<file path="src/rtl/hdr_gain_reconstructor_if.sv">
// hdr_gain_reconstructor_if: sample-in / linear-sample-out bus of the gain reconstructor
interface hdr_gain_reconstructor_if #(
  parameter int DATA_W = 9,
  parameter int OUT_W  = 13
);
  logic                     in_valid;
  logic signed [DATA_W-1:0] in_sample;
  logic                     alpha;
  logic                     out_valid;
  logic signed [OUT_W-1:0]  out_sample;
  logic                     out_alpha;
  logic                     settling;
  logic [7:0]               switch_count;
  modport master (
    output in_valid, in_sample, alpha,
    input  out_valid, out_sample, out_alpha, settling, switch_count
  );
  modport slave (
    input  in_valid, in_sample, alpha,
    output out_valid, out_sample, out_alpha, settling, switch_count
  );
endinterface

</file>
<file path="src/rtl/hdr_gain_reconstructor.sv">
// hdr_gain_reconstructor: aligns alpha to the analog latency, undoes front-end gain, holds output while settling
module hdr_gain_reconstructor #(
  parameter int DATA_W         = 9,
  parameter int GAIN_SHIFT     = 4,
  parameter int OUT_W          = 13,
  parameter int ALPHA_DELAY    = 3,
  parameter int SETTLE_SAMPLES = 2
) (
  input logic                      clk,
  input logic                      reset,
  hdr_gain_reconstructor_if.slave  bus
);
  typedef enum logic {STEADY, SETTLE} state_t;
  localparam logic [3:0] RELOAD = 4'(SETTLE_SAMPLES - 1);
  state_t                  state;
  logic [3:0]              cnt;
  logic                    g, g_prev, chg, hold;
  logic signed [OUT_W-1:0] s, lin, held;
  generate
    if (ALPHA_DELAY == 0) begin : g_nodelay
      assign g = bus.alpha;
    end else begin : g_delay
      logic [ALPHA_DELAY-1:0] dl;
      always_ff @(posedge clk)
        if (!reset) dl <= '1;
        else if (bus.in_valid) dl <= (dl << 1) | ALPHA_DELAY'(bus.alpha);
      assign g = dl[ALPHA_DELAY-1];
    end
  endgenerate
  always_comb begin
    s    = OUT_W'(bus.in_sample);
    lin  = g ? s <<< GAIN_SHIFT : s;
    chg  = g != g_prev;
    hold = (state == SETTLE) ? (chg || cnt != 4'd0) : (chg && SETTLE_SAMPLES > 0);
  end
  // held only ever captures live samples, so a hold always replays the last good-gain value
  always_ff @(posedge clk) begin
    if (!reset) begin
      bus.out_valid    <= 1'b0;
      bus.out_sample   <= '0;
      bus.out_alpha    <= 1'b1;
      bus.settling     <= 1'b0;
      bus.switch_count <= 8'd0;
      g_prev           <= 1'b1;
      held             <= '0;
      state            <= STEADY;
      cnt              <= 4'd0;
    end else begin
      bus.out_valid <= bus.in_valid;
      if (bus.in_valid) begin
        bus.out_alpha  <= g;
        g_prev         <= g;
        bus.settling   <= hold;
        bus.out_sample <= hold ? held : lin;
        if (!hold) held <= lin;
        if (chg && bus.switch_count != 8'hFF) bus.switch_count <= bus.switch_count + 8'd1;
        if (chg && SETTLE_SAMPLES > 1) begin
          state <= SETTLE;
          cnt   <= RELOAD;
        end else if (state == SETTLE) begin
          if (cnt == 4'd0) state <= STEADY;
          else cnt <= cnt - 4'd1;
        end
      end
    end
  end
endmodule
</file>
<file path="src/flat_wrapper.sv">
// flat-port wrapper written by rule: the top's interface ports become plain ports
module hdr_gain_reconstructor_flat 
#(
  parameter int DATA_W         = 9,
  parameter int GAIN_SHIFT     = 4,
  parameter int OUT_W          = 13,
  parameter int ALPHA_DELAY    = 3,
  parameter int SETTLE_SAMPLES = 2
)
  (clk, reset, bus_in_valid, bus_in_sample, bus_alpha, bus_out_valid, bus_out_sample, bus_out_alpha, bus_settling, bus_switch_count);
  hdr_gain_reconstructor_if #(.DATA_W(DATA_W), .OUT_W(OUT_W)) bus_i ();
  input logic clk;
  input logic reset;
  input wire logic [$bits(bus_i.in_valid)-1:0] bus_in_valid;
  input wire logic [$bits(bus_i.in_sample)-1:0] bus_in_sample;
  input wire logic [$bits(bus_i.alpha)-1:0] bus_alpha;
  output wire logic [$bits(bus_i.out_valid)-1:0] bus_out_valid;
  output wire logic [$bits(bus_i.out_sample)-1:0] bus_out_sample;
  output wire logic [$bits(bus_i.out_alpha)-1:0] bus_out_alpha;
  output wire logic [$bits(bus_i.settling)-1:0] bus_settling;
  output wire logic [$bits(bus_i.switch_count)-1:0] bus_switch_count;
  assign bus_i.in_valid = bus_in_valid;
  assign bus_i.in_sample = bus_in_sample;
  assign bus_i.alpha = bus_alpha;
  assign bus_out_valid = bus_i.out_valid;
  assign bus_out_sample = bus_i.out_sample;
  assign bus_out_alpha = bus_i.out_alpha;
  assign bus_settling = bus_i.settling;
  assign bus_switch_count = bus_i.switch_count;
  hdr_gain_reconstructor #(.DATA_W(DATA_W), .GAIN_SHIFT(GAIN_SHIFT), .OUT_W(OUT_W), .ALPHA_DELAY(ALPHA_DELAY), .SETTLE_SAMPLES(SETTLE_SAMPLES)) u_core (.clk(clk), .reset(reset), .bus(bus_i));
endmodule
</file>
<file path="config.mk">
export PLATFORM = asap7
export DESIGN_NAME = hdr_gain_reconstructor_flat
export DESIGN_NICKNAME = d
export VERILOG_FILES = /design/src/rtl/hdr_gain_reconstructor_if.sv /design/src/rtl/hdr_gain_reconstructor.sv /design/src/flat_wrapper.sv
export SDC_FILE = /design/constraint.sdc
export NUM_CORES = 1
export LEC_CHECK = 0
export BUFFER_PORTS_ARGS = -buffer_cell BUFx2_ASAP7_75t_R
export CAP_MARGIN = 20
export CORE_UTILIZATION = 32
export CORNER = BC
export CTS_BUF_LIST = BUFx8_ASAP7_75t_R
export DETAILED_ROUTE_END_ITERATION = 10
export SYNTH_ARGS = -nofsm -noshare
export SYNTH_HDL_FRONTEND = slang
export SYNTH_SLANG_ARGS = --single-unit
</file>
<file path="constraint.sdc">
# times in ps, capacitances in fF
create_clock -name clk -period 470 [get_ports clk]
set_input_delay 70.5 -clock clk [delete_from_list [all_inputs] [get_ports clk]]
set_output_delay 70.5 -clock clk [all_outputs]
set_load 0.5 [all_outputs]
</file>
<file path="asap7_excerpts/config.mk">
# Some lines of asap7/config.mk
# The design's config.mk overrides what is set with ?=.
export DONT_USE_CELLS          = *x1p*_ASAP7* *xp*_ASAP7*
export DONT_USE_CELLS          += SDF* ICG*
export MIN_ROUTING_LAYER       ?= M2
export MIN_CLK_ROUTING_LAYER   ?= M4
export MAX_ROUTING_LAYER       ?= M7
</file>
<file path="asap7_excerpts/tech.lef">
# Some lines of asap7/lef/asap7_tech_1x_201209.lef
LAYER M1
  TYPE ROUTING ;
  DIRECTION VERTICAL ;
  PITCH 0.036 ;
  WIDTH 0.018 ;
END M1
LAYER M2
  TYPE ROUTING ;
  DIRECTION HORIZONTAL ;
  WIDTH 0.018 ;
  PITCH 0.045 0.036 ;
END M2
LAYER M3
  TYPE ROUTING ;
  DIRECTION VERTICAL ;
  PITCH 0.036 ;
  WIDTH 0.018 ;
END M3
LAYER M4
  TYPE ROUTING ;
  DIRECTION HORIZONTAL ;
  PITCH 0.048 ;
  WIDTH 0.024 ;
END M4
LAYER M5
  TYPE ROUTING ;
  DIRECTION VERTICAL ;
  PITCH 0.048 ;
  WIDTH 0.024 ;
END M5
LAYER M6
  TYPE ROUTING ;
  DIRECTION HORIZONTAL ;
  PITCH 0.064 ;
  WIDTH 0.032 ;
END M6
LAYER M7
  TYPE ROUTING ;
  DIRECTION VERTICAL ;
  PITCH 0.064 ;
  WIDTH 0.032 ;
  TYPE ROUTING ;
  DIRECTION VERTICAL ;
END M7
# Some lines of asap7/lef/asap7sc7p5t_28_R_1x_220121a.lef
SITE asap7sc7p5t
  CLASS CORE ;
  SIZE 0.054 BY 0.270 ;
END asap7sc7p5t
</file>
<file path="asap7_excerpts/setRC.tcl">
# Some lines of asap7/setRC.tcl
# kohm/um and fF/um, for estimates until the routed wires are extracted.
set_layer_rc -layer M2 -resistance 4.62311E-02 -capacitance 1.84542E-01
set_layer_rc -layer M3 -resistance 3.63251E-02 -capacitance 1.53955E-01
set_layer_rc -layer M4 -resistance 2.03083E-02 -capacitance 1.89434E-01
set_layer_rc -layer M5 -resistance 1.93005E-02 -capacitance 1.71593E-01
set_layer_rc -layer M6 -resistance 1.18619E-02 -capacitance 1.76146E-01
set_layer_rc -layer M7 -resistance 1.25311E-02 -capacitance 1.47030E-01
set_wire_rc -signal -resistance 3.23151E-02 -capacitance 1.73323E-01
set_wire_rc -clock -resistance 5.13971E-02 -capacitance 1.44549E-01
</file>
<file path="asap7_excerpts/cells.lib">
/* Excerpt of the cell library that the flow read, with its values unchanged. Cells: for some kinds
   of gate, the type with the most total area after synthesis of the first run. It also covers part
   of the worst setup path after layout of the first run. Some of that path's arcs have their delay
   table, with only the index points near the path's slews and loads. Where several tables fit an
   arc's edges, the slowest sets its delay; tables that set no delay on this path are left out.
   Units and nominal conditions, the same in each file, are given once. Everything else is left out.
   */
/* asap7/lib/NLDM/asap7sc7p5t_AO_RVT_FF_nldm_211120.lib.gz */
library (asap7sc7p5t_AO_RVT_FF_nldm_211120) {
  delay_model : table_lookup;
  capacitive_load_unit (1,ff);
  leakage_power_unit : "1pW";
  time_unit : "1ps";
  voltage_unit : "1V";
  nom_temperature : 0;
  nom_voltage : 0.77;
  operating_conditions (PVT_0P77V_0C) {
    process : 1;
    temperature : 0;
    voltage : 0.77;
  }
  cell (AO21x1_ASAP7_75t_R) {
    area : 0.08748;
    leakage_power () {
      value : 82.0151;
    }
    pin (Y) {
      direction : output;
      function : "(A1 * A2) + (B)";
    }
    pin (A1) {
      direction : input;
      capacitance : 0.620008;
    }
    pin (A2) {
      direction : input;
      capacitance : 0.634173;
    }
    pin (B) {
      direction : input;
      capacitance : 0.634463;
    }
  }
}
/* asap7/lib/NLDM/asap7sc7p5t_INVBUF_RVT_FF_nldm_220122.lib.gz */
library (asap7sc7p5t_INVBUF_RVT_FF_nldm_211120) {
  cell (INVx1_ASAP7_75t_R) {
    area : 0.04374;
    leakage_power () {
      value : 32.6162;
    }
    pin (Y) {
      direction : output;
      function : "!A";
    }
    pin (A) {
      direction : input;
      capacitance : 0.683716;
    }
  }
}
/* asap7/lib/NLDM/asap7sc7p5t_OA_RVT_FF_nldm_211120.lib.gz */
library (asap7sc7p5t_OA_RVT_FF_nldm_211120) {
  lu_table_template (delay_template_7x7_x1) {
    variable_1 : input_net_transition;
    variable_2 : total_output_net_capacitance;
  }
  cell (OA211x2_ASAP7_75t_R) {
    area : 0.11664;
    leakage_power () {
      value : 109.87;
    }
    pin (Y) {
      direction : output;
      function : "(A1 * B * C) + (A2 * B * C)";
      timing () {
        related_pin : "B";
        timing_sense : positive_unate;
        timing_type : combinational;
        when : "(A1 * A2 * C)";
        cell_fall (delay_template_7x7_x1) {
          index_1 ("5, 10, 20, 40");
          index_2 ("1.44, 2.88, 5.76, 11.52, 23.04, 46.08");
          values ( \
            "25.5709, 28.4498, 33.0229, 40.6906, 54.6497, 81.6411", \
            "27.1545, 30.0301, 34.6137, 42.2793, 56.2518, 83.2508", \
            "30.2822, 33.1619, 37.7473, 45.4664, 59.4371, 86.4662", \
            "37.2423, 40.0897, 44.6696, 52.339, 66.1468, 93.1346" \
          );
        }
      }
    }
    pin (A1) {
      direction : input;
      capacitance : 0.541166;
    }
    pin (A2) {
      direction : input;
      capacitance : 0.570419;
    }
    pin (B) {
      direction : input;
      capacitance : 0.437017;
    }
    pin (C) {
      direction : input;
      capacitance : 0.447261;
    }
  }
}
/* asap7/lib/NLDM/asap7sc7p5t_SIMPLE_RVT_FF_nldm_211120.lib.gz */
library (asap7sc7p5t_SIMPLE_RVT_FF_nldm_250407) {
  lu_table_template (delay_template_7x7) {
    variable_1 : input_net_transition;
    variable_2 : total_output_net_capacitance;
  }
  cell (OR2x2_ASAP7_75t_R) {
    area : 0.08748;
    pin (Y) {
      direction : output;
      function : "(A) + (B)";
      timing () {
        related_pin : "B";
        timing_sense : positive_unate;
        timing_type : combinational;
        cell_fall (delay_template_7x7) {
          index_1 ("40, 80");
          index_2 ("1.44, 2.88");
          values ( \
            "25.3558, 27.8826", \
            "31.7211, 34.3749" \
          );
        }
      }
    }
    pin (A) {
      direction : input;
      capacitance : 0.574119;
    }
    pin (B) {
      direction : input;
      capacitance : 0.572042;
    }
  }
  cell (XNOR2x1_ASAP7_75t_R) {
    area : 0.17496;
    pin (Y) {
      direction : output;
      function : "(A * B) + (!A * !B)";
      timing () {
        related_pin : "A";
        timing_sense : positive_unate;
        timing_type : combinational;
        when : "B";
        cell_fall (delay_template_7x7) {
          index_1 ("20, 40, 80");
          index_2 ("1.44, 2.88, 5.76, 11.52");
          values ( \
            "18.868, 21.9076, 27.699, 39.0877", \
            "22.8167, 25.9073, 31.7179, 43.1767", \
            "28.2472, 31.4364, 37.3874, 48.8697" \
          );
        }
      }
    }
    pin (A) {
      direction : input;
      capacitance : 1.68122;
    }
    pin (B) {
      direction : input;
      capacitance : 1.69924;
    }
  }
}
/* asap7/lib/NLDM/asap7sc7p5t_SEQ_RVT_FF_nldm_220123.lib */
library (asap7sc7p5t_SEQ_RVT_FF_nldm_220123) {
  lu_table_template (delay_template_7x7) {
    variable_1 : input_net_transition;
    variable_2 : total_output_net_capacitance;
  }
  cell (DFFHQNx1_ASAP7_75t_R) {
    area : 0.2916;
    leakage_power () {
      value : 150.698;
    }
    pin (QN) {
      direction : output;
      function : "IQN";
      timing () {
        related_pin : "CLK";
        timing_sense : non_unate;
        timing_type : rising_edge;
        cell_fall (delay_template_7x7) {
          index_1 ("10, 20");
          index_2 ("5.76, 11.52, 23.04");
          values ( \
            "51.954, 66.7169, 93.9906", \
            "54.6668, 69.46, 96.7046" \
          );
        }
      }
    }
    pin (CLK) {
      direction : input;
      capacitance : 0.52201;
    }
    pin (D) {
      direction : input;
      capacitance : 0.62135;
    }
    ff (IQN,IQNN) {
      clocked_on : "CLK";
      next_state : "!D";
    }
  }
}
</file>
The excerpt's cells in the synthesized netlist of the first run
{ "synth_cell_usage": {"columns": ["cell", "n", "total_area_um2"], "rows": [
  ["DFFHQNx1", 31, 9.040],
  ["OA211x2", 15, 1.750],
  ["AO21x1", 17, 1.487],
  ["INVx1", 29, 1.268],
  ["OR2x2", 10, 0.875],
  ["XNOR2x1", 1, 0.175],
  ["other types (18)", 73, 7.261],
  ["all cells", 176, 21.855]
]} }

Cell delays on the worst setup path of the routed design of the first run
With extracted wires. A load is pins plus wire; the timer also models wire resistance, so a delay can differ from the table's value at that load.
{ "layout_launch": {"path_type": "reg-to-reg", "launch_clock_arrival_ps": 34.8} }
{ "layout_path_arcs": {"columns": ["cell", "pins", "edge_in_out", "input_wire_delay_ps", "input_slew_ps", "load_fF", "cell_delay_ps", "out_arrival_ps"], "rows": [
  ["DFFHQNx1", "CLK->QN", "rise->fall", 0.0, 10.3, 11.35, 65.9, 100.7],
  ["XNOR2x1", "A->Y", "fall->fall", 0.4, 67.2, 4.07, 31.9, 133.0],
  ["OA211x2", "B->Y", "fall->fall", 0.4, 32.0, 14.81, 51.3, 184.7],
  ["OR2x2", "B->Y", "fall->fall", 4.5, 49.4, 0.58, 25.3, 214.6],
  ["OA211x2", "B->Y", "fall->fall", 0.1, 7.2, 0.64, 24.7, 239.3]
]} }
{ "layout_path_end": {"arrival_ps": 239.4, "t_required_ps": 503.3, "slack_ps": 264.0} }

==> results of run 1 <==
## placed cells by master, fill, tap and decap left out, types with 6 or more instances in the layout
cell type and n:
BUFx2 36, NOR2x1 7, OR2x2 10, OA21x2 10
OA211x2 15, INVx1 29, DFFHQNx1 31, NAND2x1 7
AND3x1 10, BUFx8 6, AO21x1 17, AND2x2 11
## sequential cells by signal, summed over array words and instances, names as in the netlist
| name | cells |
|---|---|
| u_core.bus.out_sample | 13 |
| u_core.bus.switch_count | 8 |
| u_core.cnt | 4 |
| u_core.g_delay.dl | 3 |
| u_core.bus.out_valid | 1 |
| u_core.g_prev | 1 |
| u_core.state | 1 |
## logic make-up after synthesis
kind of cell	after synthesis	share of synthesized area
buffers and inverters	38	0.100
AO/OA/AOI/OAI	48	0.235
AND/OR/NAND/NOR	57	0.236
XOR/XNOR	2	0.0153
flip-flops	31	0.414
## stage by stage
| stage | instance area, um^2 | power, W | worst slack, ps | instances |
|---|---|---|---|---|
| after detailed placement | 25.3 | 0.000131 | 253 | 263 |
| after global routing | 26.4 | 0.000227 | 258 | 270 |
| after floorplan | 21.9 | 0.000126 | 290 | 176 |
| after CTS | 26.4 | 0.000223 | 266 | 270 |
| after global placement | 25.3 | 0.000131 | 255 | 263 |
| final | 26.4 | 0.000222 | 264 | 270 |
## power by group through the flow
stage	clock [W]	sequential, W	combinational [W]
after CTS	0.0000950	0.000105	0.0000231
after detailed placement	0	0.000108	0.0000230
after global routing	0.0000975	0.000105	0.0000241
after floorplan	0	0.000107	0.0000181
final	0.0000938	0.000105	0.0000229
after global placement	0	0.000108	0.0000230
## layout make-up
class / instances / area, um^2 / area share
Clock buffer: 6 / 1.05 / 0.0397
Clock inverter: 1 / 0.0583 / 0.00221
Inverter: 29 / 1.27 / 0.0480
Multi-Input combinational cell: 107 / 10.6 / 0.402
Sequential cell: 31 / 9.04 / 0.342
Tap cell: 60 / 1.75 / 0.0662
Timing Repair Buffer: 36 / 2.62 / 0.0993
## path summary, 6_finish.rpt
kind | start | depth (start not counted) | slack, ps | to
worst max register to register | u_core.g_delay.dl[2] | 4 | 264 | u_core.bus.out_sample[8]
worst min-delay path | u_core.cnt[3] | 1 | 38 | u_core.cnt[3]
worst min register to register | u_core.cnt[3] | 1 | 38 | u_core.cnt[3]
worst max-delay path | u_core.g_delay.dl[2] | 4 | 264 | u_core.bus.out_sample[8]
## layer usage
layer,vias up,global-route usage
M7,-,0
M6,0,0
M3,65,0.0845
M1,654,-
M4,31,0.0150
M5,0,0.0296
M2,804,0.101
## worst max-delay path, cell delays in order, from the launching register on
cell      delay [ps]
DFFHQNx1          66
XNOR2x1           32
OA211x2           51
OR2x2             25
OA211x2           25
==> impl_metrics.tcl, run 1 <==
set metrics [dict create \
    status "finished, final reports clean" \
    fin_tns_setup_ps 0 \
    max_slew_margin 0.763 \
    highest_layer "M5" \
    synth_area_leaders "DFFHQNx1, OA211x2, AO21x1, INVx1, OA21x2" \
    path_clk_slew_ps 10 \
    final_nets 223 \
    cts_setup_buffers 0 \
    hold_ws_ps 37.5 \
    fin_skew_ps 1.38 \
    setup_violations 0 \
    required_ps 503 \
    path_class "reg -> reg" \
    place_hpwl_um 289 \
    rsz0062_at_grt "false" \
    power_frac_seq 0.473 \
    io_buffer_count 36 \
    cts_tree "built" \
    drtPass1Iterations 2 \
    maxCapViolCount 0 \
    async_flop_share 0 \
    syn_nets 189 \
    crit_arrival_ps 239 \
    routabilityCongestion 0.505 \
    start_util 0.329 \
    critPathLaunchType "flop" \
    m2Wirelength_um 171 \
    clockPowerShare 0.423 \
    fin_util 0.397 \
    die_w_um 10.3 \
    p_comb_frac 0.103 \
    tightest_slew_ps 75.9 \
    synth_top_area_cell "DFFHQNx1" \
    synth_seq_area_share 0.414 \
    ys.flop_type "DFFHQNx1" \
    antenna_left 0 \
    power_switching_w 0.0000476 \
    cts_max_path_buffers 2 \
    crit_path_end_kind "flop" \
    hp-class "reg -> reg" \
    dr_wl_m3_um 177 \
    hold_violations 0 \
    yosysWarnings 1 \
    num_rows 30 \
    clock-sinks 31 \
    syn_avg_cell_area_um2 0.124 \
    postRouteWirelength_um 394 \
    sw_frac_of_total 0.215 \
    ctsHtreeMaxLevel 2 \
    track_usage 0.0466 \
    cts_root_buf "BUFx8" \
    cts_buffers 5 \
    post-route-period-util 0.438 \
    drt-initial-drc-count 63 \
    netlist_area_um2 21.9 \
    synth_common_cells "DFFHQNx1, INVx1, AO21x1" \
    wl_m4_um 18 \
    p_leak_nw 16.6 \
    grt_max_degree 30 \
    clk_latency_ps 35 \
    clock.fmax_mhz 4850 \
    synth.most_common_cell "DFFHQNx1" \
    grt-ovfl-total 0 \
    synth.top_cell.area_share 0.414 \
    grt_pass1_vias 1499 \
    vias 1554 \
    finalCriticalPeriod_ps 206 \
    drv_slew 0 \
    ioPinCount 37 \
    synth-seq-cells 31 \
    ctsResizeCount 0 \
    drive_gt1_frac 0.433 \
    die_area_um2 105 \
    nFillCells 375 \
    synthCells 176 \
    path_max_fanout 17 \
    avgRoutedWirePerCell_um 1.46 \
    ir_worst_vdd_mv 2.12 \
    grt_pass1_wl_um 642 \
    area_growth_pct 20.9 \
    n_antenna_cell 0 \
    p_int_w 0.000174 \
    yosysUniqueCellTypes 24 \
    drc 0 \
    powerDensity_mw_per_mm2 8380 \
    core_area_um2 66.5 \
    dieHeight_um 10.3 \
    vias_per_cell 5.76 \
    cts_hold_buffers 0 \
]
No activity file was read; power rests on OpenSTA's default activity.
==> inputs of run 2 (changes only) <==
Clock period 470 ps to 190 ps, I/O delays scaled along.
==> run 2 against run 1 <==
Critical path type unchanged. Wire length rose by 3.8%. Largest power group unchanged. Flip-flop and latch count unchanged. Register-to-register slack worse by 240 ps. Highest routed layer unchanged.
==> impl_metrics.tcl, run 2 (synthesis gave the netlist of run 1 again) <==
set metrics [dict create \
    status "finished, final reports clean" \
    ctsHtreeMaxLevel 2 \
    ir_worst_vdd_mv 5.04 \
    fin_skew_ps 1.34 \
    crit_path_end_kind "flop" \
    ioPinCount 37 \
    io_buffer_count 36 \
    dieHeight_um 10.3 \
    final_common_cell "BUFx2" \
    max_slew_margin 0.843 \
    rsz0062_at_grt "false" \
    grt_pass1_wl_um 675 \
    cts_tree "built" \
    m2Wirelength_um 171 \
    path_class "reg -> reg" \
    cts_max_path_buffers 2 \
    top_regs "u_core.bus.out_sample x13, u_core.bus.switch_count x8, u_core.cnt x4" \
    clk_latency_ps 35 \
    post-route-period-util 0.898 \
    dr_wl_m3_um 188 \
    ctsResizeCount 0 \
    required_ps 223 \
    hold_violations 0 \
    n_antenna_cell 0 \
    layout.cells.most_common_list "BUFx2, DFFHQNx1, INVx1" \
    avgRoutedWirePerCell_um 1.47 \
    drv_slew 0 \
    largest_register "u_core.bus.out_sample" \
    routabilityCongestion 0.511 \
    cts_buffers 5 \
    p_leak_nw 17.7 \
    cp_cell_sequence "XNOR2x1 -> OA211x2 -> OR2x2 -> OA211x2" \
    grt_pass1_vias 1537 \
    wl_m4_um 23 \
    path_clk_slew_ps 10 \
    largest_reg_flops 13 \
    path_max_fanout 17 \
    drt-initial-drc-count 25 \
    vias 1581 \
    vias_per_cell 5.67 \
    cts_root_buf "BUFx8" \
    finalCriticalPeriod_ps 171 \
    crit_top_cell "OA211x2" \
    num_rows 30 \
    postRouteWirelength_um 409 \
    final_nets 231 \
    grt-ovfl-total 0 \
    cts_setup_buffers 0 \
    fin_tns_setup_ps 0 \
    track_usage 0.0488 \
    hold_ws_ps 15.7 \
    crit_slowest_cell "DFFHQNx1" \
    die_area_um2 105 \
    grt_max_degree 20 \
    area_growth_pct 24.8 \
    setup_violations 0 \
    core_area_um2 66.5 \
    max_stage_delay_ps 49 \
    drtPass1Iterations 3 \
    place_hpwl_um 301 \
    cts_hold_buffers 0 \
    drive_gt1_frac 0.452 \
    maxCapViolCount 0 \
    antenna_left 0 \
    hp-class "in -> reg" \
    tightest_slew_ps 50.4 \
    critPathLaunchType "flop" \
    die_w_um 10.3 \
    powerDensity_mw_per_mm2 21000 \
    clock.fmax_mhz 5860 \
    drc 0 \
    start_util 0.329 \
    clock-sinks 31 \
    crit_arrival_ps 204 \
]
## run 2: layer usage
metal  global-route usage  vias up  share of wire
M3                 0.0894       67           0.46
M1                      -      671              -
M2                  0.107      814           0.42
M5                 0.0265        0          0.061
M7                      0        -              0
M4                 0.0168       29          0.056
M6                      0        0              0
## run 2: final cells by class
type | count | area [um^2]
repair buffers | 44 | 3.32
inverters | 29 | 1.27
clock buffers | 7 | 1.22
multi-input cells | 107 | 10.6
fillers | 362 | 39.2
well taps | 60 | 1.75
flip-flops and latches | 31 | 9.04
clock inverters | 1 | 0.0437
## run 2: critical path: cells and delay by family, from the launching register on
family	cells	cell delay [ps]
xor+xnor	1	22
simple gates	1	25
compound gates	2	71
flops	1	49
## run 2: power breakdown
| part | switching, W | internal [W] | total [W] | leakage (nW) |
|---|---|---|---|---|
| clock | 0.0000882 | 0.000167 | 0.000255 | 1.08 |
| sequential | 0.00000326 | 0.000256 | 0.000259 | 4.91 |
| combinational | 0.0000269 | 0.0000319 | 0.0000588 | 11.7 |
## run 2: path summary, 6_finish.rpt
path	from	cells past startpoint	endpoint	slack (ps)
hold reg to reg	u_core.cnt[3]	1	u_core.cnt[3]	36
setup / recovery	u_core.g_delay.dl[2]	4	u_core.bus.out_sample[10]	19
hold / removal	bus_in_sample[8]	2	u_core.bus.out_sample[12]	16
setup reg to reg	u_core.g_delay.dl[2]	4	u_core.bus.out_sample[10]	19
## run 2: per-stage QoR
stage,cells,cell area [um^2],worst slack (ps),util,power [W]
floorplan,176,21.9,9.96,-,0.000311
global placement,271,26.0,14.0,0.391,0.000325
detailed placement,271,26.0,12.9,0.391,0.000325
CTS,279,27.3,18.8,0.410,0.000577
global route,279,27.3,13.8,0.410,0.000586
finish,279,27.3,19.4,0.410,0.000573
==> inputs of run 3 (changes only) <==
Settings changed: PLACE_DENSITY_LB_ADDON set to 0.05.
==> run 3 against run 2 <==
Register-to-register slack got worse by 3 ps. Die area unchanged. Non-clock buffer count up 1. Clock skew increased by 0.23 ps. Sequential share of layout area up 0.32 points. Total power is 8.8% lower. Highest routed layer unchanged. Combinational power up 2%.
==> impl_metrics.tcl, run 3 (synthesis gave the netlist of run 1 again) <==
set metrics [dict create \
    status "finished, final reports clean" \
    die_w_um 10.3 \
    crit_path_end_kind "flop" \
    cts_buffers 5 \
    cts_hold_buffers 0 \
    dieHeight_um 10.3 \
    drtPass1Iterations 2 \
    fin_tns_setup_ps 0 \
    crit_arrival_ps 206 \
    track_usage 0.0521 \
    drv_slew 0 \
    max_slew_margin 0.840 \
    postRouteWirelength_um 429 \
    grt-ovfl-total 0 \
    finalCriticalPeriod_ps 173 \
    setup_violations 0 \
    dpl-instance-area_um2 26.1 \
    nFillCells 371 \
    core_area_um2 66.5 \
    clk_latency_ps 35 \
    largest_reg_flops 13 \
    num_rows 30 \
    start_util 0.329 \
    post-route-period-util 0.913 \
    stdcell_area_um2 27.0 \
    hold_violations 0 \
    drt-initial-drc-count 52 \
    largest_register "u_core.bus.out_sample" \
    antenna_left 0 \
    clock-sinks 31 \
    io_buffer_count 36 \
    top_regs "u_core.bus.out_sample x13, u_core.bus.switch_count x8, u_core.cnt x4" \
    path_max_fanout 17 \
    critPathTopFamily "compound AO/OA/AOI/OAI gates" \
    cts_tree "built" \
    ir_worst_vdd_mv 4.35 \
    vias 1585 \
    die_area_um2 105 \
    routabilityCongestion 0.516 \
    cp_cell_sequence "XNOR2x1 -> OA211x2 -> OR2x2 -> OA211x2" \
    cp_num_buf_inv 0 \
    drive_gt1_frac 0.450 \
    cts_root_buf "BUFx8" \
    critPathLaunchType "flop" \
    vias_per_cell 5.70 \
    tightest_slew_ps 51.3 \
    setup_ws_ps 16.5 \
    clock.fmax_mhz 5760 \
    rsz0062_at_grt "false" \
    grt_pass1_vias 1608 \
    crit_top_cell "OA211x2" \
    cts_max_path_buffers 2 \
    drc 0 \
    powerDensity_mw_per_mm2 19300 \
    preCtsSetupSlack_ps 11.6 \
    grt_pass1_wl_um 718 \
    layout.cells.most_common_list "BUFx2, DFFHQNx1, INVx1" \
    area_growth_pct 23.6 \
    path_class "reg -> reg" \
    final_common_cell "BUFx2" \
    p_leak_nw 17.5 \
    cts_setup_buffers 0 \
    fin_skew_ps 1.56 \
    ctsHtreeMaxLevel 2 \
    n_antenna_cell 0 \
    final_nets 232 \
    path_clk_slew_ps 10 \
    required_ps 222 \
    grt_max_degree 19 \
    crit_slowest_cell "DFFHQNx1" \
    ctsResizeCount 0 \
    avgRoutedWirePerCell_um 1.54 \
    max_stage_delay_ps 49 \
    place_hpwl_um 330 \
    hp-class "in -> reg" \
    ioPinCount 37 \
    maxCapViolCount 0 \
]
run 3: cell types whose count changed in the layout (fill, tap and decap cells not counted):
cell   delta
BUFx3     +1
BUFx8     -2
run 3: power by group:
| group | internal (W) | switching [W] | total, W | leakage, nW |
|---|---|---|---|---|
| Sequential | 0.000256 | 0.00000333 | 0.000259 | 4.91 |
| Clock | 0.000120 | 0.0000831 | 0.000203 | 0.777 |
| Combinational | 0.0000324 | 0.0000274 | 0.0000598 | 11.8 |
| Total | 0.000408 | 0.000114 | 0.000522 | 17.5 |
run 3: routing by layer:
| layer | wire (um) | up-vias | global-route usage |
|---|---|---|---|
| M5 | 24 | 0 | 0.0261 |
| M4 | 23 | 27 | 0.0202 |
| M3 | 193 | 67 | 0.0951 |
| M1 | - | 671 | - |
| M7 | 0 | - | 0 |
| M6 | 0 | 0 | 0 |
| M2 | 187 | 820 | 0.114 |
run 3: layout make-up:
| class | instances | area (um^2) | share of cell area |
|---|---|---|---|
| flip-flops and latches | 31 | 9.04 | 0.335 |
| clock inverters | 1 | 0.0437 | 0.00162 |
| multi-input cells | 107 | 10.6 | 0.393 |
| inverters | 29 | 1.27 | 0.0470 |
| clock buffers | 5 | 0.875 | 0.0324 |
| repair buffers | 45 | 3.41 | 0.126 |
| well taps | 60 | 1.75 | 0.0648 |
run 3: worst paths after layout:
check	start	endpoint	slack (ps)	cells past startpoint
worst min register to register	u_core.cnt[3]	u_core.cnt[3]	35	1
worst max register to register	u_core.g_delay.dl[2]	u_core.bus.out_sample[10]	17	4
worst max-delay path	u_core.g_delay.dl[2]	u_core.bus.out_sample[10]	17	4
worst min-delay path	bus_in_sample[8]	u_core.bus.out_sample[12]	15	2
run 3: worst reg2reg max path, stage by stage (launching register included):
cell	delay, ps
DFFHQNx1	49
XNOR2x1	22
OA211x2	46
OR2x2	28
OA211x2	25
run 3: stage by stage:
step           hold slack [ps]  std cells   util  total power, W
3_5_place_dp              35.2        272  0.393        0.000326
2_1_floorplan             33.1        176      -        0.000311
3_3_place_gp              36.2        272  0.393        0.000326
4_1_cts                   14.5        278  0.406        0.000528
5_1_grt                   14.7        278  0.406        0.000536
6_report                  15.4        278  0.406        0.000522
